This run uses the IHP SG13G2 PDK with a modified .lib file. The gates' delay, capacitance and power values were changed, so the results differ from those of the original IHP SG13G2. The other PDK files (.lef, .gds, wire RC) are unchanged.

$ cat config.mk
export PLATFORM = ihp-sg13g2
export DESIGN_NAME = mux_switch_sequencer_flat
export DESIGN_NICKNAME = d
export VERILOG_FILES = /design/src/rtl/mux_seq_pkg.sv /design/src/rtl/mux_switch_sequencer_if.sv /design/src/rtl/seq_timer.sv /design/src/rtl/mux_switch_sequencer.sv /design/src/flat_wrapper.sv
export SDC_FILE = /design/constraint.sdc
export NUM_CORES = 1
export LEC_CHECK = 0
export BUFFER_PORTS_ARGS = -buffer_cell sg13g2_buf_4
export CAP_MARGIN = 25
export CORE_ASPECT_RATIO = 0.75
export CORE_MARGIN = 17
export CORE_UTILIZATION = 58
export DETAILED_ROUTE_END_ITERATION = 10
export LIB_FILES = /design/modified/sg13g2_stdcell_typ_1p20V_25C.lib
export PLACE_DENSITY = 0.81
export SETUP_SLACK_MARGIN = 0.02
export SKIP_LAST_GASP = 1
export SYNTH_ARGS = -nofsm -noshare
export SYNTH_HDL_FRONTEND = slang
export SYNTH_HIERARCHICAL = 1
export SYNTH_SLANG_ARGS = --single-unit
$ cat constraint.sdc
create_clock -name clock_i -period 2.84 [get_ports clock_i]
set_clock_uncertainty 0.05 [all_clocks]
set_input_delay 0.284 -clock clock_i [delete_from_list [all_inputs] [get_ports clock_i]]
set_output_delay 0.284 -clock clock_i [all_outputs]
set_load 0.01 [all_outputs]
$ cat src/rtl/mux_seq_pkg.sv
// Shared types and default timing for the break-before-make mux switch sequencer.
package mux_seq_pkg;

    typedef enum logic [2:0] {
        OFF,
        BREAK,
        ADDR,
        SETTLE,
        READY
    } seq_state_t;

    // Default timing in 100 MHz cycles.
    localparam int unsigned T_BREAK_DEF  = 4;   // 40 ns with every path disabled
    localparam int unsigned T_ADDR_DEF   = 19;  // ADG1206 address-to-data 185 ns + margin
    localparam int unsigned T_SETTLE_DEF = 12;  // 115 ns enable latency + margin

    localparam int unsigned N_CH_DEF  = 32;
    localparam int unsigned CH_W_DEF  = 6;
    localparam int unsigned CNT_W_DEF = 8;

    // Completed-switch counter holds at all-ones instead of wrapping.
    function automatic logic [15:0] sat_inc16(input logic [15:0] v);
        return (v == 16'hFFFF) ? v : v + 16'd1;
    endfunction

endpackage

$ cat src/rtl/mux_switch_sequencer_if.sv
// Request/status bundle between the protocol slave and the switch sequencer.
interface mux_switch_sequencer_if
    import mux_seq_pkg::*;
#(
    parameter int unsigned CH_W = CH_W_DEF
);
    logic            req_valid;
    logic [CH_W-1:0] req_ch;
    logic [CH_W-1:0] sel_ch;
    logic            out_en;
    logic            switching_ready;
    logic            busy;
    logic            req_err;
    logic [15:0]     switch_count;

    // Requester side (protocol slave / status logic).
    modport master (
        output req_valid, req_ch,
        input  sel_ch, out_en, switching_ready, busy, req_err, switch_count
    );

    // Sequencer side.
    modport slave (
        input  req_valid, req_ch,
        output sel_ch, out_en, switching_ready, busy, req_err, switch_count
    );

endinterface

$ cat src/rtl/seq_timer.sv
// Down-counter for the timed sequencer states: a load of v raises expire_o for one
// cycle, v cycles after the load cycle.
module seq_timer #(
    parameter int unsigned CNT_W = 8
) (
    input  logic             clk_i,
    input  logic             rst_i,
    input  logic             load_i,
    input  logic [CNT_W-1:0] load_val_i,
    output logic             expire_o
);

    logic [CNT_W-1:0] cnt_q, cnt_d;

    // Load wins over counting; the counter parks at zero once it has run out.
    always_comb begin
        cnt_d = cnt_q;
        if (load_i) begin
            cnt_d = load_val_i;
        end else if (cnt_q != '0) begin
            cnt_d = cnt_q - CNT_W'(1);
        end
    end

    // Counter register with synchronous reset.
    always_ff @(posedge clk_i) begin
        if (rst_i) begin
            cnt_q <= '0;
        end else begin
            cnt_q <= cnt_d;
        end
    end

    // Last counted cycle; the count reaches zero on the following edge, so this is a single pulse.
    assign expire_o = (cnt_q == CNT_W'(1));

endmodule

$ cat src/rtl/mux_switch_sequencer.sv
// Break-before-make sequencer: every channel change disables all senders and muxes,
// applies the new address, waits for the address to settle, enables, then waits for
// the enable to settle before reporting switching_ready.
module mux_switch_sequencer
    import mux_seq_pkg::*;
#(
    parameter int unsigned N_CH     = N_CH_DEF,
    parameter int unsigned CH_W     = CH_W_DEF,
    parameter int unsigned T_BREAK  = T_BREAK_DEF,
    parameter int unsigned T_ADDR   = T_ADDR_DEF,
    parameter int unsigned T_SETTLE = T_SETTLE_DEF,
    parameter int unsigned CNT_W    = CNT_W_DEF
) (
    input  logic                   clock_i,
    input  logic                   reset_i,
    mux_switch_sequencer_if.slave  seq_if
);

    seq_state_t      state_q;
    logic [CH_W-1:0] target_q, target_d;
    logic [CH_W-1:0] sel_ch_q;
    logic            out_en_q;
    logic            ready_q;
    logic            busy_q;
    logic            req_err_q;
    logic [15:0]     count_q;

    logic             req_ok, req_bad, req_new;
    logic             in_seq, start, restart;
    logic             tmr_load, tmr_expire;
    logic [CNT_W-1:0] tmr_val;

    // Request decode, target update and timer reload for whichever timed state is entered next.
    always_comb begin
        req_ok  = seq_if.req_valid && (32'(seq_if.req_ch) < N_CH);
        req_bad = seq_if.req_valid && !(32'(seq_if.req_ch) < N_CH);
        // A request for the channel already targeted never disturbs a sequence or READY.
        req_new = req_ok && (seq_if.req_ch != target_q);
        in_seq  = (state_q == BREAK) || (state_q == ADDR) || (state_q == SETTLE);
        // From OFF there is no valid channel yet, so any in-range request starts a switch.
        start   = ((state_q == OFF) && req_ok) || ((state_q == READY) && req_new);
        // A new target after the address was applied must go back through BREAK.
        restart = req_new && ((state_q == ADDR) || (state_q == SETTLE));

        target_d = target_q;
        if (start || (in_seq && req_new)) begin
            target_d = seq_if.req_ch;
        end

        tmr_load = 1'b0;
        tmr_val  = CNT_W'(T_BREAK);
        if (start || restart) begin
            tmr_load = 1'b1;
            tmr_val  = CNT_W'(T_BREAK);
        end else if (tmr_expire && (state_q == BREAK)) begin
            tmr_load = 1'b1;
            tmr_val  = CNT_W'(T_ADDR);
        end else if (tmr_expire && (state_q == ADDR)) begin
            tmr_load = 1'b1;
            tmr_val  = CNT_W'(T_SETTLE);
        end
    end

    seq_timer #(
        .CNT_W (CNT_W)
    ) u_timer (
        .clk_i      (clock_i),
        .rst_i      (reset_i),
        .load_i     (tmr_load),
        .load_val_i (tmr_val),
        .expire_o   (tmr_expire)
    );

    // Sequencer FSM with registered outputs; sel_ch only moves on ADDR entry, while out_en is low.
    always_ff @(posedge clock_i) begin
        if (reset_i) begin
            state_q   <= OFF;
            target_q  <= '0;
            sel_ch_q  <= '0;
            out_en_q  <= 1'b0;
            ready_q   <= 1'b0;
            busy_q    <= 1'b0;
            req_err_q <= 1'b0;
            count_q   <= '0;
        end else begin
            req_err_q <= req_bad;
            target_q  <= target_d;
            case (state_q)
                OFF, READY: begin
                    if (start) begin
                        state_q  <= BREAK;
                        out_en_q <= 1'b0;
                        ready_q  <= 1'b0;
                        busy_q   <= 1'b1;
                    end
                end
                BREAK: begin
                    if (tmr_expire) begin
                        state_q  <= ADDR;
                        // A request in the last BREAK cycle still wins.
                        sel_ch_q <= target_d;
                    end
                end
                ADDR: begin
                    if (restart) begin
                        state_q <= BREAK;
                    end else if (tmr_expire) begin
                        state_q  <= SETTLE;
                        out_en_q <= 1'b1;
                    end
                end
                SETTLE: begin
                    // Restart has priority over expiry so an aborted switch never reports ready.
                    if (restart) begin
                        state_q  <= BREAK;
                        out_en_q <= 1'b0;
                    end else if (tmr_expire) begin
                        state_q <= READY;
                        ready_q <= 1'b1;
                        busy_q  <= 1'b0;
                        count_q <= sat_inc16(count_q);
                    end
                end
                default: begin
                    state_q  <= OFF;
                    out_en_q <= 1'b0;
                    ready_q  <= 1'b0;
                    busy_q   <= 1'b0;
                end
            endcase
        end
    end

    assign seq_if.sel_ch          = sel_ch_q;
    assign seq_if.out_en          = out_en_q;
    assign seq_if.switching_ready = ready_q;
    assign seq_if.busy            = busy_q;
    assign seq_if.req_err         = req_err_q;
    assign seq_if.switch_count    = count_q;

endmodule

$ cat src/flat_wrapper.sv
// flat-port wrapper written by rule: the top's interface ports become plain ports
module mux_switch_sequencer_flat import mux_seq_pkg::*;
#(
    parameter int unsigned N_CH     = N_CH_DEF,
    parameter int unsigned CH_W     = CH_W_DEF,
    parameter int unsigned T_BREAK  = T_BREAK_DEF,
    parameter int unsigned T_ADDR   = T_ADDR_DEF,
    parameter int unsigned T_SETTLE = T_SETTLE_DEF,
    parameter int unsigned CNT_W    = CNT_W_DEF
)
  (clock_i, reset_i, seq_if_req_valid, seq_if_req_ch, seq_if_sel_ch, seq_if_out_en, seq_if_switching_ready, seq_if_busy, seq_if_req_err, seq_if_switch_count);
  mux_switch_sequencer_if #(.CH_W(CH_W)) seq_if_i ();
  input  logic clock_i;
  input  logic reset_i;
  input wire logic [$bits(seq_if_i.req_valid)-1:0] seq_if_req_valid;
  input wire logic [$bits(seq_if_i.req_ch)-1:0] seq_if_req_ch;
  output wire logic [$bits(seq_if_i.sel_ch)-1:0] seq_if_sel_ch;
  output wire logic [$bits(seq_if_i.out_en)-1:0] seq_if_out_en;
  output wire logic [$bits(seq_if_i.switching_ready)-1:0] seq_if_switching_ready;
  output wire logic [$bits(seq_if_i.busy)-1:0] seq_if_busy;
  output wire logic [$bits(seq_if_i.req_err)-1:0] seq_if_req_err;
  output wire logic [$bits(seq_if_i.switch_count)-1:0] seq_if_switch_count;
  assign seq_if_i.req_valid = seq_if_req_valid;
  assign seq_if_i.req_ch = seq_if_req_ch;
  assign seq_if_sel_ch = seq_if_i.sel_ch;
  assign seq_if_out_en = seq_if_i.out_en;
  assign seq_if_switching_ready = seq_if_i.switching_ready;
  assign seq_if_busy = seq_if_i.busy;
  assign seq_if_req_err = seq_if_i.req_err;
  assign seq_if_switch_count = seq_if_i.switch_count;
  mux_switch_sequencer #(.N_CH(N_CH), .CH_W(CH_W), .T_BREAK(T_BREAK), .T_ADDR(T_ADDR), .T_SETTLE(T_SETTLE), .CNT_W(CNT_W)) u_core (.clock_i(clock_i), .reset_i(reset_i), .seq_if(seq_if_i));
endmodule
$ cat ihp-sg13g2_excerpts/config.mk
# From ihp-sg13g2/config.mk (excerpt)
# The design's config.mk overrides what is set with ?=.
export DONT_USE_CELLS += \
sg13g2_lgcp_1 \
sg13g2_sighold \
sg13g2_slgcp_1 \
sg13g2_dfrbp_2
export MIN_ROUTING_LAYER    ?= Metal2
export MAX_ROUTING_LAYER    ?= Metal5
$ cat ihp-sg13g2_excerpts/tech.lef
# From ihp-sg13g2/lef/sg13g2_tech.lef (excerpt)
LAYER Metal1
  TYPE ROUTING ;
  DIRECTION HORIZONTAL ;
  PITCH 0.42 ;
  WIDTH 0.16 ;
END Metal1
LAYER Metal2
  TYPE ROUTING ;
  DIRECTION VERTICAL ;
  PITCH 0.48 ;
  WIDTH 0.20 ;
END Metal2
LAYER Metal3
  TYPE ROUTING ;
  DIRECTION HORIZONTAL ;
  PITCH 0.42 ;
  WIDTH 0.20 ;
END Metal3
LAYER Metal4
  TYPE ROUTING ;
  DIRECTION VERTICAL ;
  PITCH 0.48 ;
  WIDTH 0.20 ;
END Metal4
LAYER Metal5
  TYPE ROUTING ;
  DIRECTION HORIZONTAL ;
  PITCH 0.42 ;
  WIDTH 0.20 ;
END Metal5
# From ihp-sg13g2/lef/sg13g2_stdcell.lef (excerpt)
SITE CoreSite
  CLASS CORE ;
  SIZE 0.48 BY 3.78 ;
END CoreSite
$ cat ihp-sg13g2_excerpts/setRC.tcl
# From ihp-sg13g2/setRC.tcl (excerpt)
# Resistance in kohm and capacitance in pF, per um of wire. Final timing uses extracted values instead.
set_layer_rc -layer Metal2 -resistance 2.53519E-03 -capacitance 1.69121E-04
set_layer_rc -layer Metal3 -resistance 1.54329E-03 -capacitance 1.82832E-04
set_layer_rc -layer Metal4 -resistance 6.31424E-04 -capacitance 1.66454E-04
set_layer_rc -layer Metal5 -resistance 6.84051E-04 -capacitance 8.57431E-05
set_wire_rc -signal -resistance 2.07259E-03 -capacitance 1.73072E-04
set_wire_rc -clock -resistance 2.48603E-03 -capacitance 1.44812E-04
$ cat ihp-sg13g2_excerpts/modified/cells.lib
/* modified .lib: these are not the original PDK's values */
/* Excerpt of the modified library that the flow read. Cells: for some kinds of gate, the type with
   the most instances after synthesis of run 1. It also covers part of the worst setup path after
   layout of run 1. Some of that path's arcs have their delay table, with only the index points near
   the path's slews and loads. Where several tables fit an arc's edges, the slowest sets its delay;
   tables that set no delay on this path are left out. Further tables are examples, with their first
   few index points only. Other cells, attributes and tables are omitted. */
/* /design/modified/sg13g2_stdcell_typ_1p20V_25C.lib (modified) */
library (sg13g2_stdcell_typ_1p20V_25C) {
  delay_model : table_lookup;
  capacitive_load_unit (1,pf);
  leakage_power_unit : "1pW";
  time_unit : "1ns";
  voltage_unit : "1V";
  nom_voltage : 1.2;
  power_lut_template (POWER_7x7ds1) {
    variable_1 : input_transition_time;
    variable_2 : total_output_net_capacitance;
  }
  lu_table_template (TIMING_DELAY_7x7ds1) {
    variable_1 : input_net_transition;
    variable_2 : total_output_net_capacitance;
  }
  power_lut_template (passive_POWER_7x1ds1) {
    variable_1 : input_transition_time;
  }
  cell (sg13g2_a21oi_1) {
    area : 9.072;
    cell_leakage_power : 171.716;
    pin (Y) {
      direction : "output";
      function : "!((A1*A2)+B1)";
      internal_power () {
        related_pin : "B1";
        rise_power (POWER_7x7ds1) {
          index_1 ("0.0186, 0.0966, 0.174");
          index_2 ("0.001, 0.0234");
          values ( \
            "0.00385836, 0.00462819", \
            "0.0037561, 0.00420002", \
            "0.00402105, 0.00406831" \
          );
        }
      }
    }
    pin (A1) {
      direction : "input";
      capacitance : 0.00247141;
      rise_capacitance : 0.00244845;
      fall_capacitance : 0.00249437;
    }
    pin (A2) {
      direction : "input";
      capacitance : 0.00250058;
      rise_capacitance : 0.00253857;
      fall_capacitance : 0.00246259;
    }
    pin (B1) {
      direction : "input";
      capacitance : 0.0023602;
      rise_capacitance : 0.00241802;
      fall_capacitance : 0.00230239;
    }
  }
  cell (sg13g2_a22oi_1) {
    area : 10.8486;
    pin (Y) {
      direction : "output";
      function : "!((A1*A2)+(B1*B2))";
      timing () {
        related_pin : "B1";
        timing_sense : negative_unate;
        timing_type : combinational;
        when : "(A1 * !A2)";
        cell_fall (TIMING_DELAY_7x7ds1) {
          index_1 ("0.0966, 0.174");
          index_2 ("0.001, 0.0234");
          values ( \
            "0.126243, 0.329364", \
            "0.156654, 0.390631" \
          );
        }
      }
    }
    pin (A1) {
      direction : "input";
      capacitance : 0.00254496;
      rise_capacitance : 0.00252607;
      fall_capacitance : 0.00256385;
    }
    pin (A2) {
      direction : "input";
      capacitance : 0.00253847;
      rise_capacitance : 0.00258059;
      fall_capacitance : 0.00249635;
    }
    pin (B1) {
      direction : "input";
      capacitance : 0.00249105;
      rise_capacitance : 0.00260354;
      fall_capacitance : 0.00237857;
    }
    pin (B2) {
      direction : "input";
      capacitance : 0.00247262;
      rise_capacitance : 0.00252461;
      fall_capacitance : 0.00242064;
    }
  }
  cell (sg13g2_and3_1) {
    area : 12.7008;
    pin (X) {
      direction : "output";
      function : "(A*B*C)";
      timing () {
        related_pin : "C";
        timing_sense : positive_unate;
        timing_type : combinational;
        cell_rise (TIMING_DELAY_7x7ds1) {
          index_1 ("0.0966, 0.174, 0.3294");
          index_2 ("0.001, 0.0234, 0.039");
          values ( \
            "0.22836, 0.359859, 0.435993", \
            "0.264308, 0.398329, 0.474899", \
            "0.31915, 0.458341, 0.534911" \
          );
        }
      }
    }
    pin (A) {
      direction : "input";
      capacitance : 0.00210465;
      rise_capacitance : 0.00209874;
      fall_capacitance : 0.00211055;
    }
    pin (B) {
      direction : "input";
      capacitance : 0.00208696;
      rise_capacitance : 0.00212192;
      fall_capacitance : 0.002052;
    }
    pin (C) {
      direction : "input";
      capacitance : 0.00209366;
      rise_capacitance : 0.00213859;
      fall_capacitance : 0.00204873;
    }
  }
  cell (sg13g2_and4_1) {
    area : 14.5152;
    cell_leakage_power : 185.329;
    pin (X) {
      direction : "output";
      function : "(A*B*C*D)";
    }
    pin (A) {
      direction : "input";
      capacitance : 0.00196691;
      rise_capacitance : 0.00195581;
      fall_capacitance : 0.00197801;
    }
    pin (B) {
      direction : "input";
      capacitance : 0.00207151;
      rise_capacitance : 0.00210012;
      fall_capacitance : 0.00204289;
    }
    pin (C) {
      direction : "input";
      capacitance : 0.00206769;
      rise_capacitance : 0.00210403;
      fall_capacitance : 0.00203135;
    }
    pin (D) {
      direction : "input";
      capacitance : 0.00207429;
      rise_capacitance : 0.00211847;
      fall_capacitance : 0.00203011;
    }
  }
  cell (sg13g2_buf_1) {
    area : 7.2576;
    cell_leakage_power : 207.396;
    pin (X) {
      direction : "output";
      function : "A";
    }
    pin (A) {
      direction : "input";
      capacitance : 0.0026708;
      rise_capacitance : 0.00270542;
      fall_capacitance : 0.00263618;
    }
  }
  cell (sg13g2_buf_2) {
    area : 9.072;
    pin (X) {
      direction : "output";
      function : "A";
      timing () {
        related_pin : "A";
        timing_sense : positive_unate;
        timing_type : combinational;
        cell_rise (TIMING_DELAY_7x7ds1) {
          index_1 ("0.174, 0.3294");
          index_2 ("0.001, 0.0468, 0.078");
          values ( \
            "0.147166, 0.238036, 0.292766", \
            "0.19099, 0.287146, 0.340985" \
          );
        }
      }
    }
    pin (A) {
      direction : "input";
      capacitance : 0.00309073;
      rise_capacitance : 0.00314234;
      fall_capacitance : 0.00303911;
    }
  }
  cell (sg13g2_dfrbpq_1) {
    area : 48.9888;
    cell_leakage_power : 1061.87;
    pin (Q) {
      direction : "output";
      function : "IQ";
      timing () {
        related_pin : "CLK";
        timing_sense : non_unate;
        timing_type : rising_edge;
        cell_fall (TIMING_DELAY_7x7ds1) {
          index_1 ("0.0186, 0.0966");
          index_2 ("0.001, 0.0234");
          values ( \
            "0.21137, 0.286492", \
            "0.262895, 0.338189" \
          );
        }
      }
    }
    pin (CLK) {
      direction : "input";
      capacitance : 0.00235423;
      rise_capacitance : 0.00252395;
      fall_capacitance : 0.00215622;
      internal_power () {
        rise_power (passive_POWER_7x1ds1) {
          index_1 ("0.0186, 0.0966");
          values ( \
            "0.0206575, 0.0199351" \
          );
        }
      }
    }
    pin (D) {
      direction : "input";
      capacitance : 0.00120668;
      rise_capacitance : 0.0011981;
      fall_capacitance : 0.00121526;
    }
    pin (RESET_B) {
      direction : "input";
      capacitance : 0.00432366;
      rise_capacitance : 0.0043321;
      fall_capacitance : 0.00431662;
    }
    ff (IQ,IQN) {
      clear : "RESET_B'";
      clocked_on : "CLK";
      next_state : "D";
    }
  }
  cell (sg13g2_inv_1) {
    area : 5.4432;
    cell_leakage_power : 78.754;
    pin (Y) {
      direction : "output";
      function : "!(A)";
      timing () {
        related_pin : "A";
        timing_sense : negative_unate;
        timing_type : combinational;
        cell_rise (TIMING_DELAY_7x7ds1) {
          index_1 ("0.0186, 0.0966, 0.174");
          index_2 ("0.001, 0.0234, 0.039");
          values ( \
            "0.0374278, 0.154512, 0.233209", \
            "0.0724968, 0.23183, 0.313662", \
            "0.0900159, 0.293075, 0.384451" \
          );
        }
      }
    }
    pin (A) {
      direction : "input";
      capacitance : 0.00306817;
      rise_capacitance : 0.00312354;
      fall_capacitance : 0.00301281;
    }
  }
  cell (sg13g2_mux2_1) {
    area : 18.144;
    cell_leakage_power : 330.094;
    pin (X) {
      direction : "output";
      function : "(!S*A0)+(S*A1)";
      timing () {
        related_pin : "A0";
        timing_sense : positive_unate;
        timing_type : combinational;
        cell_rise (TIMING_DELAY_7x7ds1) {
          index_1 ("0.0186, 0.0966");
          index_2 ("0.001, 0.0234");
          values ( \
            "0.0800954, 0.151691", \
            "0.1161, 0.188033" \
          );
        }
      }
      internal_power () {
        related_pin : "S";
        rise_power (POWER_7x7ds1) {
          index_1 ("0.0186, 0.0966, 0.174");
          index_2 ("0.001, 0.0234, 0.039");
          values ( \
            "0.0176089, 0.0183473, 0.0184006", \
            "0.0174317, 0.0181327, 0.018246", \
            "0.0173712, 0.0179348, 0.0180543" \
          );
        }
      }
    }
    pin (A0) {
      direction : "input";
      capacitance : 0.00291958;
      rise_capacitance : 0.00296416;
      fall_capacitance : 0.00287498;
    }
    pin (A1) {
      direction : "input";
      capacitance : 0.00302884;
      rise_capacitance : 0.00307325;
      fall_capacitance : 0.00298444;
    }
    pin (S) {
      direction : "input";
      capacitance : 0.00530283;
      rise_capacitance : 0.00535142;
      fall_capacitance : 0.00525423;
    }
  }
  cell (sg13g2_nand2_1) {
    area : 7.2576;
    cell_leakage_power : 155.179;
    pin (Y) {
      direction : "output";
      function : "!(A*B)";
    }
    pin (A) {
      direction : "input";
      capacitance : 0.00303023;
      rise_capacitance : 0.00307402;
      fall_capacitance : 0.00298643;
    }
    pin (B) {
      direction : "input";
      capacitance : 0.00312703;
      rise_capacitance : 0.00325083;
      fall_capacitance : 0.00300321;
    }
  }
  cell (sg13g2_nand2b_1) {
    area : 9.072;
    pin (Y) {
      direction : "output";
      function : "!(!A_N*B)";
      timing () {
        related_pin : "A_N";
        timing_sense : positive_unate;
        timing_type : combinational;
        cell_rise (TIMING_DELAY_7x7ds1) {
          index_1 ("0.0966, 0.174");
          index_2 ("0.001, 0.0234");
          values ( \
            "0.155503, 0.275703", \
            "0.193784, 0.315084" \
          );
        }
      }
    }
    pin (A_N) {
      direction : "input";
      capacitance : 0.00235429;
      rise_capacitance : 0.00238571;
      fall_capacitance : 0.00232287;
    }
    pin (B) {
      direction : "input";
      capacitance : 0.00317664;
      rise_capacitance : 0.0033009;
      fall_capacitance : 0.00305239;
    }
  }
  cell (sg13g2_nor2_1) {
    area : 7.2576;
    cell_leakage_power : 144.287;
    pin (Y) {
      direction : "output";
      function : "!(A+B)";
    }
    pin (A) {
      direction : "input";
      capacitance : 0.0031319;
      rise_capacitance : 0.00310255;
      fall_capacitance : 0.00316126;
    }
    pin (B) {
      direction : "input";
      capacitance : 0.00300663;
      rise_capacitance : 0.00308255;
      fall_capacitance : 0.0029307;
    }
  }
  cell (sg13g2_nor2b_2) {
    area : 12.7008;
    pin (Y) {
      direction : "output";
      function : "!(A+!B_N)";
      timing () {
        related_pin : "B_N";
        timing_sense : positive_unate;
        timing_type : combinational;
        cell_rise (TIMING_DELAY_7x7ds1) {
          index_1 ("0.0186, 0.0966, 0.174");
          index_2 ("0.001, 0.0468");
          values ( \
            "0.112337, 0.305994", \
            "0.166715, 0.360542", \
            "0.202817, 0.397777" \
          );
        }
      }
    }
    pin (A) {
      direction : "input";
      capacitance : 0.0058418;
      rise_capacitance : 0.00600282;
      fall_capacitance : 0.00568079;
    }
    pin (B_N) {
      direction : "input";
      capacitance : 0.00276088;
      rise_capacitance : 0.00280677;
      fall_capacitance : 0.002715;
    }
  }
  cell (sg13g2_o21ai_1) {
    area : 9.072;
    cell_leakage_power : 221.62;
    pin (Y) {
      direction : "output";
      function : "!((A1+A2)*B1)";
      timing () {
        related_pin : "A1";
        timing_sense : negative_unate;
        timing_type : combinational;
        cell_rise (TIMING_DELAY_7x7ds1) {
          index_1 ("0.0966, 0.174, 0.3294");
          index_2 ("0.001, 0.0234");
          values ( \
            "0.111558, 0.299557", \
            "0.133244, 0.332005", \
            "0.164011, 0.39139" \
          );
        }
      }
    }
    pin (A1) {
      direction : "input";
      capacitance : 0.00370871;
      rise_capacitance : 0.0038106;
      fall_capacitance : 0.00360681;
    }
    pin (A2) {
      direction : "input";
      capacitance : 0.00367466;
      rise_capacitance : 0.00388029;
      fall_capacitance : 0.00346903;
    }
    pin (B1) {
      direction : "input";
      capacitance : 0.00353059;
      rise_capacitance : 0.00362958;
      fall_capacitance : 0.0034316;
    }
  }
  cell (sg13g2_or4_1) {
    area : 14.5152;
    cell_leakage_power : 196.092;
    pin (X) {
      direction : "output";
      function : "(A+B+C+D)";
      timing () {
        related_pin : "A";
        timing_sense : positive_unate;
        timing_type : combinational;
        cell_rise (TIMING_DELAY_7x7ds1) {
          index_1 ("0.0186, 0.0966");
          index_2 ("0.001, 0.0234, 0.039");
          values ( \
            "0.0736295, 0.149538, 0.1977", \
            "0.120587, 0.196329, 0.244507" \
          );
        }
      }
    }
    pin (A) {
      direction : "input";
      capacitance : 0.00305366;
      rise_capacitance : 0.0030692;
      fall_capacitance : 0.00303812;
    }
    pin (B) {
      direction : "input";
      capacitance : 0.00294664;
      rise_capacitance : 0.00298805;
      fall_capacitance : 0.00290523;
    }
    pin (C) {
      direction : "input";
      capacitance : 0.00290798;
      rise_capacitance : 0.00296814;
      fall_capacitance : 0.00284784;
    }
    pin (D) {
      direction : "input";
      capacitance : 0.0028111;
      rise_capacitance : 0.00293415;
      fall_capacitance : 0.00268805;
    }
  }
  cell (sg13g2_tiehi) {
    area : 7.2576;
    cell_leakage_power : 94.6477;
    pin (L_HI) {
      direction : "output";
      function : "1";
    }
  }
  cell (sg13g2_xor2_1) {
    area : 14.5152;
    cell_leakage_power : 264.288;
    pin (X) {
      direction : "output";
      function : "(A^B)";
      timing () {
        related_pin : "A";
        timing_sense : non_unate;
        timing_type : combinational;
        cell_rise (TIMING_DELAY_7x7ds1) {
          index_1 ("0.0186, 0.0966, 0.174");
          index_2 ("0.001, 0.0234, 0.039");
          values ( \
            "0.09866, 0.320321, 0.472135", \
            "0.146731, 0.375929, 0.528237", \
            "0.176148, 0.422738, 0.576322" \
          );
        }
      }
    }
    pin (A) {
      direction : "input";
      capacitance : 0.00614744;
      rise_capacitance : 0.00622061;
      fall_capacitance : 0.00607426;
    }
    pin (B) {
      direction : "input";
      capacitance : 0.0054951;
      rise_capacitance : 0.00558194;
      fall_capacitance : 0.00540826;
    }
  }
}
Results with the modified .lib:
## Cells and area after synthesis of run 1, for the excerpt's cell types

Cells by type:

| cell type | number | total area (um^2) |
|---|---|---|
| dfrbpq_1 | 43 | 2106.5 |
| a21oi_1 | 30 | 272.2 |
| nor2_1 | 26 | 188.7 |
| o21ai_1 | 23 | 208.7 |
| nand2_1 | 17 | 123.4 |
| mux2_1 | 15 | 272.2 |
| inv_1 | 14 | 76.2 |
| buf_1 | 10 | 72.6 |
| nand2b_1 | 8 | 72.6 |
| xor2_1 | 7 | 101.6 |
| a22oi_1 | 6 | 65.1 |
| and4_1 | 4 | 58.1 |
| or4_1 | 4 | 58.1 |
| and3_1 | 3 | 38.1 |
| buf_2 | 2 | 18.1 |
| tiehi | 2 | 14.5 |
| types not in the excerpt (16) | 88 | 903.6 |
| all cells | 302 | 4650.1 |

## Cell delays on the worst setup path of the routed design of run 1

Loads are pin plus wire capacitance. Wire resistance can move a delay away from a plain table lookup.

| start of the path | value |
|---|---|
| path kind | reg2reg |
| clock arrival at the launching flip-flop | 0.3039 ns |

Arc by arc:

| cell type | arc | transitions | input wire delay (ns) | slew at the input (ns) | fanout | output load (pF) | arc delay (ns) | arrival at the output (ns) |
|---|---|---|---|---|---|---|---|---|
| dfrbpq_1 | CLK to Q | rise to fall | 0.0000 | 0.0524 | 3 | 0.0191 | 0.2943 | 0.5982 |
| nor4_2 | A to Y | fall to rise | 0.0001 | 0.0907 | 2 | 0.0066 | 0.2405 | 0.8388 |
| and3_1 | C to X | rise to rise | 0.0000 | 0.1739 | 2 | 0.0137 | 0.3400 | 1.1788 |
| nor2b_2 | B_N to Y | rise to rise | 0.0002 | 0.1300 | 2 | 0.0088 | 0.2155 | 1.3946 |
| nand2b_1 | A_N to Y | rise to rise | 0.0001 | 0.1105 | 1 | 0.0081 | 0.2003 | 1.5949 |
| a22oi_1 | B1 to Y | rise to fall | 0.0001 | 0.1292 | 1 | 0.0045 | 0.1724 | 1.7675 |
| o21ai_1 | A1 to Y | fall to rise | 0.0000 | 0.1719 | 4 | 0.0168 | 0.2724 | 2.0399 |
| buf_2 | A to X | rise to rise | 0.0003 | 0.2383 | 7 | 0.0261 | 0.2161 | 2.2563 |
| a21oi_1 | B1 to Y | rise to fall | 0.0004 | 0.0853 | 1 | 0.0075 | 0.1201 | 2.3768 |
| and2_1 | B to X | fall to fall | 0.0001 | 0.1403 | 1 | 0.0045 | 0.2073 | 2.5842 |
| nor4_1 | C to Y | fall to rise | 0.0000 | 0.0488 | 1 | 0.0025 | 0.1782 | 2.7625 |

| end of the path | value |
|---|---|
| data arrival time | 2.7625 ns |
| data required time | 2.8860 ns |
| slack | 0.1235 ns |

Results with the modified .lib:
==> results of run 1 <==
[repair_timing]
item / in CTS / in global routing
hold endpoints to repair: 0 / 0
endpoints found under the setup margin: 0 / 5
setup buffers: 0 / 3
resized for setup: 0 / 4
hold buffers: 0 / 0
[state kept, by name, indices dropped and copies added, names as in the netlist]
signal / count
u_core/seq_if.out_en: 1
u_core/u_timer/cnt_q: 8
u_core/seq_if.switch_count: 16
u_core/seq_if.req_err: 1
u_core/seq_if.busy: 1
u_core/target_q: 6
u_core/seq_if.sel_ch: 6
u_core/state_q: 3
u_core/seq_if.switching_ready: 1
[critical path: stages (launching register included)]
cell and delay, ns:
dfrbpq_1 0.29, nor4_2 0.24, and3_1 0.34, nor2b_2 0.22, nand2b_1 0.20, a22oi_1 0.17, o21ai_1 0.27, buf_2 0.22
a21oi_1 0.12, and2_1 0.21, nor4_1 0.18
[cells in the mapped netlist, drive strengths merged, types with 4 or more instances]
| master | count | share of area |
|---|---|---|
| nand3b | 4 | 0.011 |
| a22oi | 6 | 0.014 |
| o21ai | 23 | 0.045 |
| a21oi | 30 | 0.059 |
| mux2 | 15 | 0.059 |
| inv | 14 | 0.016 |
| nor3 | 17 | 0.033 |
| or4 | 4 | 0.012 |
| xor2 | 7 | 0.022 |
| nand4 | 4 | 0.0094 |
| nor4 | 17 | 0.042 |
| nor2b | 20 | 0.039 |
| buf | 14 | 0.026 |
| nand2 | 18 | 0.029 |
| and4 | 5 | 0.016 |
| nand3 | 11 | 0.021 |
| nand2b | 8 | 0.016 |
| dfrbpq | 43 | 0.45 |
| nor2 | 27 | 0.043 |
[cells by family (layout without fill, tap and decap cells)]
| kind of cell | Yosys count | after routing | synth area share |
|---|---|---|---|
| AND/OR/NAND/NOR | 143 | 143 | 0.290 |
| AO/OA/AOI/OAI | 60 | 60 | 0.121 |
| flip-flops | 43 | 43 | 0.453 |
| buffers and inverters | 28 | 98 | 0.0421 |
| multiplexers | 15 | 15 | 0.0585 |
| XOR/XNOR | 10 | 10 | 0.0312 |
| other | 3 | 46 | 0.00468 |
[report_power, final]
group | internal, mW | total (mW) | switching, mW
sequential | 1.62 | 1.65 | 0.0268
clock | 0.184 | 0.309 | 0.126
combinational | 0.129 | 0.246 | 0.117
total | 1.93 | 2.20 | 0.270
[per-layer routing]
layer   routed length (um)  share of wire  vias up  global-route usage
Metal1                   -              -     1283                   -
Metal2                4160           0.50     1070               0.184
Metal3                3710           0.45       87               0.125
Metal4                 428          0.051        6             0.00376
Metal5                  12         0.0014        -                   0
[worst paths after layout]
kind                                   startpoint                              endpoint  slack [ns]  depth (start not counted)
max          u_core/u_timer/cnt_q[4]$_SDFFE_PP0P_  u_core/u_timer/cnt_q[6]$_SDFFE_PP0P_        0.12                         10
min                                       reset_i        u_core/state_q[1]$_SDFFE_PP0P_        0.16                          2
max reg2reg  u_core/u_timer/cnt_q[4]$_SDFFE_PP0P_  u_core/u_timer/cnt_q[6]$_SDFFE_PP0P_        0.12                         10
min reg2reg       u_core/seq_if.busy$_SDFFE_PP0P_       u_core/seq_if.busy$_SDFFE_PP0P_        0.42                          2
[final cells by class]
cell class | count | area, um^2
Fill cell | 361 | 1990
Clock buffer | 14 | 167
Inverter | 14 | 76.2
Multi-Input combinational cell | 228 | 2330
Timing Repair Buffer | 70 | 758
Tie cell | 46 | 334
Sequential cell | 43 | 2110
[through the flow]
step                area (um^2)  total power, mW  utilization  hold slack (ns)  setup slack, ns
global route               5770             2.26        0.743            0.140           0.0144
finish                     5770             2.20        0.743            0.155            0.124
CTS                        5740             2.20        0.739            0.146           0.0233
floorplan                  4960             1.84            -            0.313            0.286
detailed placement         5580             1.90        0.718            0.386           0.0569
global placement           5580             1.89        0.718            0.397            0.214
==> impl_metrics.env, run 1 <==
export IMPL_finalCritPeriodShare=0.957
export IMPL_cts_tree="built"
export IMPL_area_delta_synth_final_pct=24.2
export IMPL_critPathMaxFanout=7
export IMPL_core_mm2=0.00777
export IMPL_synthFlopType="dfrbpq_1"
export IMPL_worst_pin_slew_ns=0.550
export IMPL_io_pins=35
export IMPL_final_layout_size_suffix_gt1_frac=0.123
export IMPL_crit_required_ns=2.89
export IMPL_cap_violations=0
export IMPL_antennaDiodeCount=0
export IMPL_layout_nets=421
export IMPL_grt_pass1_vias=2398
export IMPL_dieWidth_um=137
export IMPL_drv_fanout=0
export IMPL_numPortBuffers=34
export IMPL_clk_pin_slew_ns=0.05
export IMPL_setup_viol=0
export IMPL_p_leak_nw=263
export IMPL_maxSlewHeadroom=0.781
export IMPL_routed_via_density=5.89
export IMPL_drt_pass1_iterations=4
export IMPL_first_iter_violations=140
export IMPL_status="finished, final reports clean"
export IMPL_cts_sinks=43
export IMPL_syn_area_mm2=0.00465
export IMPL_crit_arrival_ns=2.76
export IMPL_num_rows=20
export IMPL_cts_buffers=9
export IMPL_route_detailed_drc=0
export IMPL_fmax_mhz=368
export IMPL_crit_path_start_kind="register"
export IMPL_tapCellCount=0
export IMPL_start_util=0.599
export IMPL_antenna_left=0
export IMPL_clk_latency_ns=0.31
export IMPL_cts_root_buffer="buf_4"
export IMPL_dp_hpwl_um=6520
export IMPL_synth_seq_area_share=0.453
export IMPL_yosysWarnings=5
export IMPL_drt_wl_total_um=8310
export IMPL_final_cell_mix="buf_4, tiehi, dfrbpq_1"
export IMPL_maxSlewViolCount=0
export IMPL_cellPowerDensity_mw_per_mm2=381
export IMPL_die_area_mm2=0.0153
export IMPL_die_h_um=112
export IMPL_setup_tns_ns=0
export IMPL_vias=2446
export IMPL_htree_num_levels=3
export IMPL_grt_use_total=0.0759
export IMPL_rsz0062_at_grt="no"
export IMPL_ys_types=32
export IMPL_syn_area_per_cell_um2=15.4
export IMPL_synth_seq_cells=43
export IMPL_finalHoldViolations=0
export IMPL_grt_overflow=0
export IMPL_clk_path_buf_depth=2
export IMPL_gp_congestion=0.487
export IMPL_critical_path_class="reg -> reg"
export IMPL_hold_class="in -> reg"
export IMPL_critPathCaptureType="register"
export IMPL_fin_cells=415
export IMPL_dp_cells=398
export IMPL_grt_pass1_wl_um=13400
export IMPL_netlist_instances=302
export IMPL_fin_crit_ns=2.72
export IMPL_antenna_found_initial=0
export IMPL_wire_per_inst_um=20.0
export IMPL_vdd_drop_max_mv=3.54
export IMPL_grt_max_degree=9
(Power assumes the default switching activity.)
==> inputs of run 2 (changes only) <==
- GPL_TIMING_DRIVEN: unset -> 0
Results with the modified .lib:
==> run 2 against run 1 <==
Flip-flop and latch count is the same. Non-clock buffer count grew 12. Global-route usage grew 0.71 points. Register-to-register slack lost 0.03 ns. Largest cell class unchanged.
==> impl_metrics.env, run 2 (synthesis results as in run 1) <==
export IMPL_status="finished, final reports clean"
export IMPL_hold_class="in -> reg"
export IMPL_area_delta_synth_final_pct=27.5
export IMPL_grt_pass1_vias=2464
export IMPL_grt_overflow=0
export IMPL_num_rows=20
export IMPL_first_iter_violations=144
export IMPL_io_pins=35
export IMPL_timing_critical_path_mode_cell="buf_2"
export IMPL_drt_pass1_iterations=4
export IMPL_power_mw=2.23
export IMPL_start_util=0.599
export IMPL_antennaDiodeCount=0
export IMPL_cts_hold_buf=0
export IMPL_finalHoldViolations=0
export IMPL_p_seq_frac=0.739
export IMPL_setup_tns_ns=0
export IMPL_p_leak_nw=254
export IMPL_rsz0062_at_grt="yes"
export IMPL_drv_fanout=0
export IMPL_grt_pass1_wl_um=14700
export IMPL_wire_per_inst_um=21.5
export IMPL_critPathCaptureType="register"
export IMPL_crit_chain="xor2_1 -> nor4_2 -> a21oi_2 -> buf_2 -> buf_2 -> a22oi_1 -> o21ai_1 -> buf_2 -> buf_1 -> nor2_1 -> nand3_1 -> o21ai_1"
export IMPL_vdd_drop_max_mv=3.06
export IMPL_cts_buffers=9
export IMPL_layout_nets=433
export IMPL_clk_path_buf_depth=2
export IMPL_antenna_left=0
export IMPL_pwr_share_comb=0.119
export IMPL_cts_root_buffer="buf_4"
export IMPL_drt_wl_total_um=9190
export IMPL_dp_hpwl_um=6720
export IMPL_die_h_um=112
export IMPL_seq_area_mm2=0.00211
export IMPL_cts_tree="built"
export IMPL_min_delay_start="seq_if_req_valid"
export IMPL_die_area_mm2=0.0153
export IMPL_crit_required_ns=2.93
export IMPL_grt_max_degree=9
export IMPL_mostFrequentLayoutCell="buf_4"
export IMPL_dp_cells=398
export IMPL_setup_viol=0
export IMPL_critPathMaxFanout=8
export IMPL_path_buf_inv=4
export IMPL_clk_pin_slew_ns=0.05
export IMPL_final_cell_mix="buf_4, buf_1, tiehi"
export IMPL_final_layout_size_suffix_gt1_frac=0.157
export IMPL_dieWidth_um=137
export IMPL_power_switching_mw=0.291
export IMPL_cp_top_family="simple AND/OR/NAND/NOR gates"
export IMPL_postLayoutCoreUtil=0.764
export IMPL_maxSlewViolCount=0
export IMPL_critical_path_class="reg -> reg"
export IMPL_r2r_start="u_core/target_q[4]$_SDFF_PP0_"
export IMPL_crit_path_start_kind="register"
export IMPL_critPathLaunch="u_core/target_q[4]$_SDFF_PP0_"
export IMPL_placed_area_mm2=0.00559
export IMPL_crit_arrival_ns=2.84
export IMPL_cap_violations=0
export IMPL_clkPwrFrac=0.142
export IMPL_fin_crit_ns=2.75
export IMPL_fmax_mhz=364
export IMPL_critPathMaxStageDelay_ns=0.31
export IMPL_routed_via_density=5.86
export IMPL_route_detailed_drc=0
export IMPL_fin_cells=427
export IMPL_clk_latency_ns=0.31
export IMPL_core_mm2=0.00777
export IMPL_largest_reg_flops=16
export IMPL_slowest_stage="nor4_2"
export IMPL_multi_input_area_mm2=0.00237
export IMPL_fill_cells=351
export IMPL_antenna_found_initial=0
export IMPL_internal_power_mw=1.94
export IMPL_numPortBuffers=34
export IMPL_fin_area_mm2=0.00593
export IMPL_setup_slack_ns=0.0896
export IMPL_gp_congestion=0.487
export IMPL_finalCritPeriodShare=0.968
export IMPL_tapCellCount=0
export IMPL_whs_ns=0.164
export IMPL_worst_pin_slew_ns=0.685
export IMPL_cellPowerDensity_mw_per_mm2=377
export IMPL_htree_num_levels=3
export IMPL_maxSlewHeadroom=0.727
export IMPL_switching_share=0.130
export IMPL_cts_sinks=43
export IMPL_vias=2504
export IMPL_dp_slack_ns=-0.370
export IMPL_grt_use_total=0.0830
==> run 2: cell types whose count changed in the layout (fill, tap and decap cells not counted), moves of 2 or more <==
cell,change
nor4_1,-2
nor4_2,+2
buf_2,+5
buf_1,+5
dfrbpq_1,-2
dfrbpq_2,+2
buf_4,+2
==> run 2: cell type report <==
cell class / instances / share of cell area
plain buffers: 14 / 0.0205
clock buffers: 14 / 0.0282
inverters: 14 / 0.0129
multi-input cells: 228 / 0.400
flip-flops and latches: 43 / 0.356
tie cells: 46 / 0.0563
repair buffers: 68 / 0.126
==> run 2: power by group through the flow <==
| stage | registers [mW] | logic (mW) | clock network, mW |
|---|---|---|---|
| after detailed placement | 1.67 | 0.227 | 0 |
| after global placement | 1.67 | 0.212 | 0 |
| after CTS | 1.64 | 0.236 | 0.323 |
| after global routing | 1.65 | 0.288 | 0.342 |
| final | 1.65 | 0.265 | 0.318 |
| after floorplan | 1.66 | 0.173 | 0 |
==> run 2: path summary, 6_finish.rpt <==
path	end	slack, ns	cells after the start
setup / recovery	u_core/u_timer/cnt_q[2]$_SDFFE_PP0P_	0.09	12
hold / removal	u_core/seq_if.req_err$_SDFF_PP0_	0.16	2
setup reg to reg	u_core/u_timer/cnt_q[2]$_SDFFE_PP0P_	0.09	12
hold reg to reg	u_core/seq_if.busy$_SDFFE_PP0P_	0.42	2
==> run 2: routing by layer <==
metal | vias to the layer above | wire [um] | GRT usage
Metal5 | - | 0 | 0
Metal4 | 0 | 317 | 0
Metal3 | 75 | 4170 | 0.140
Metal2 | 1124 | 4700 | 0.200
Metal1 | 1305 | - | -
==> run 2: timing repair <==
action / CTS / global route
pin swaps: 5 / 10
hold endpoints to repair: 0 / 0
endpoints found under the setup margin: 11 / 20
setup buffers: 5 / 10
resized for setup: 3 / 12
==> run 2: worst register-to-register path, stage by stage, from the launching register on <==
cell and delay [ns]:
dfrbpq_1 0.28, xor2_1 0.23, nor4_2 0.31, a21oi_2 0.22, buf_2 0.17, buf_2 0.16, a22oi_1 0.22, o21ai_1 0.15
buf_2 0.15, buf_1 0.13, nor2_1 0.17, nand3_1 0.27, o21ai_1 0.08
==> inputs of run 3 (changes only) <==
- CORE_UTILIZATION: 58 -> 45
- PLACE_DENSITY: 0.81 -> 0.65
- TNS_END_PERCENT: unset -> 30
Results with the modified .lib:
==> run 3 against run 2 <==
Via count did not move. Clock power hardly changed. First-iteration DRC count is 1.4% lower. Setup slack got worse by 0.029 ns. Critical path type unchanged. Cell count is 0.23% higher. Flip-flop and latch count stayed put. Sequential power about the same. Count of clock-buffer cells in the layout unchanged. Final area shrank 0.15%. Routed wire length up 4.3%.
==> impl_metrics.env, run 3 (synthesis results as in run 1) <==
export IMPL_status="finished, final reports clean"
export IMPL_wl_metal2_um=4740
export IMPL_critPathLaunch="u_core/state_q[0]$_SDFFE_PP0P_"
export IMPL_switching_share=0.128
export IMPL_worst_pin_slew_ns=0.638
export IMPL_power_switching_mw=0.284
export IMPL_clk_path_buf_depth=2
export IMPL_multi_input_area_mm2=0.00236
export IMPL_antenna_found_initial=0
export IMPL_top_layer="Metal5"
export IMPL_critical_path_class="reg -> reg"
export IMPL_dieWidth_um=151
export IMPL_p_seq_frac=0.740
export IMPL_grt_use_total=0.0728
export IMPL_cts_sinks=43
export IMPL_fin_crit_ns=2.78
export IMPL_worstRegToRegCells=9
export IMPL_dp_cells=398
export IMPL_cap_violations=0
export IMPL_start_util=0.479
export IMPL_clk_pin_slew_ns=0.06
export IMPL_crit_arrival_ns=2.84
export IMPL_critPathMaxFanout=8
export IMPL_num_rows=22
export IMPL_clk_latency_ns=0.32
export IMPL_final_cell_mix="buf_4, buf_1, dfrbpq_1, tiehi, a21oi_1"
export IMPL_largest_reg_flops=16
export IMPL_maxSlewViolCount=0
export IMPL_route_metal4_wl_um=465
export IMPL_cts_root_buffer="buf_4"
export IMPL_antennaDiodeCount=0
export IMPL_pwr_share_comb=0.115
export IMPL_layout_nets=434
export IMPL_dp_hpwl_um=7100
export IMPL_core_mm2=0.00970
export IMPL_route_detailed_drc=0
export IMPL_rsz0062_at_grt="yes"
export IMPL_final_layout_size_suffix_gt1_frac=0.143
export IMPL_clkPwrFrac=0.144
export IMPL_drt_wl_total_um=9590
export IMPL_grt_overflow=0
export IMPL_first_iter_violations=142
export IMPL_seq_area_mm2=0.00211
export IMPL_internal_power_mw=1.94
export IMPL_grt_pass1_wl_um=15400
export IMPL_crit_required_ns=2.90
export IMPL_drt_pass1_iterations=4
export IMPL_fill_cells=547
export IMPL_setup_viol=0
export IMPL_antenna_left=0
export IMPL_timing_reg2reg_setup_slack_ns=0.06
export IMPL_finalHoldViolations=0
export IMPL_metal3_length_um=4360
export IMPL_cts_tree="built"
export IMPL_numPortBuffers=34
export IMPL_routed_via_density=5.85
export IMPL_cts_hold_buf=0
export IMPL_gp_congestion=0.470
export IMPL_grt_pass1_vias=2550
export IMPL_die_area_mm2=0.0185
export IMPL_tapCellCount=0
export IMPL_finalCritPeriodShare=0.979
export IMPL_wire_per_inst_um=22.4
export IMPL_r2r_start="u_core/state_q[0]$_SDFFE_PP0P_"
export IMPL_r2r_end="u_core/seq_if.sel_ch[0]$_SDFFE_PP0P_"
export IMPL_vias=2504
export IMPL_grt_max_degree=9
export IMPL_cts_buffers=9
export IMPL_htree_num_levels=3
export IMPL_critPathCaptureType="register"
export IMPL_whs_ns=0.163
export IMPL_fmax_mhz=360
export IMPL_fin_cells=428
export IMPL_vdd_drop_max_mv=3.40
export IMPL_crit_path_start_kind="register"
export IMPL_cellPowerDensity_mw_per_mm2=375
export IMPL_die_h_um=122
export IMPL_io_pins=35
export IMPL_crit_end="u_core/seq_if.sel_ch[0]$_SDFFE_PP0P_"
export IMPL_drv_fanout=0
export IMPL_maxSlewHeadroom=0.746
export IMPL_area_delta_synth_final_pct=27.3
export IMPL_hold_class="in -> reg"
export IMPL_p_leak_nw=440
## run 3: cell count changes in the layout (fill, tap and decap cells not counted), sizes merged
cell,change
buf,+1
## run 3: metal layers
metal / vias up / GRT usage
Metal1: 1308 / -
Metal2: 1096 / 0.179
Metal5: - / 0
Metal4: 2 / 0.000787
Metal3: 98 / 0.121
## run 3: critical path: stages (launching register included)
cell and delay (ns):
dfrbpq_1 0.27, buf_1 0.18, nor2_1 0.42, nor3_1 0.14, a221oi_1 0.41, buf_1 0.29
buf_4 0.20, buf_1 0.20, a21oi_1 0.21, a21oi_1 0.21
## run 3: how the worst min path moves through the flow
stage	from	endpoint	slack, ns	cells after the start
2_1_floorplan	reset_i	u_core/u_timer/cnt_q[0]$_SDFFE_PP0P_	0.31	1
3_3_place_gp	u_core/seq_if.switching_ready$_SDFFE_PP0P_	u_core/seq_if.switching_ready$_SDFFE_PP0P_	0.40	2
3_5_place_dp	u_core/seq_if.busy$_SDFFE_PP0P_	u_core/seq_if.busy$_SDFFE_PP0P_	0.40	2
4_1_cts	seq_if_req_valid	u_core/seq_if.req_err$_SDFF_PP0_	0.14	2
5_1_grt	seq_if_req_valid	u_core/seq_if.req_err$_SDFF_PP0_	0.12	2
6_report	seq_if_req_valid	u_core/seq_if.req_err$_SDFF_PP0_	0.16	2
## run 3: cell type report
| type | count | area share |
|---|---|---|
| plain buffers | 14 | 0.0202 |
| repair buffers | 69 | 0.128 |
| tie cells | 46 | 0.0564 |
| inverters | 14 | 0.0129 |
| multi-input cells | 228 | 0.398 |
| clock buffers | 14 | 0.0282 |
| flip-flops and latches | 43 | 0.356 |
## run 3: metrics by stage
| step | setup TNS [ns] | worst slack [ns] | power, mW | util | cell area, um^2 |
|---|---|---|---|---|---|
| after floorplan | 0 | 0.286 | 1.84 | - | 4960 |
| final | 0 | 0.0604 | 2.22 | 0.610 | 5920 |
| after detailed placement | -3.06 | -0.482 | 1.89 | 0.577 | 5590 |
| after global placement | -1.10 | -0.213 | 1.88 | 0.562 | 5460 |
| after CTS | 0 | 0.0599 | 2.22 | 0.604 | 5860 |
| after global routing | -1.45 | -0.195 | 2.28 | 0.610 | 5920 |
## run 3: power by group through the flow
stage / registers (mW) / clock network, mW / logic, mW
2_1_floorplan: 1.66 / 0 / 0.173
6_report: 1.64 / 0.320 / 0.256
3_5_place_dp: 1.67 / 0 / 0.227
5_1_grt: 1.64 / 0.353 / 0.282
4_1_cts: 1.64 / 0.332 / 0.246
3_3_place_gp: 1.67 / 0 / 0.215
## run 3: what timing repair did
item,in CTS,in global routing
pin swaps,10,5
endpoints found under the setup margin,17,22
setup buffers,10,6
resized for setup,5,5
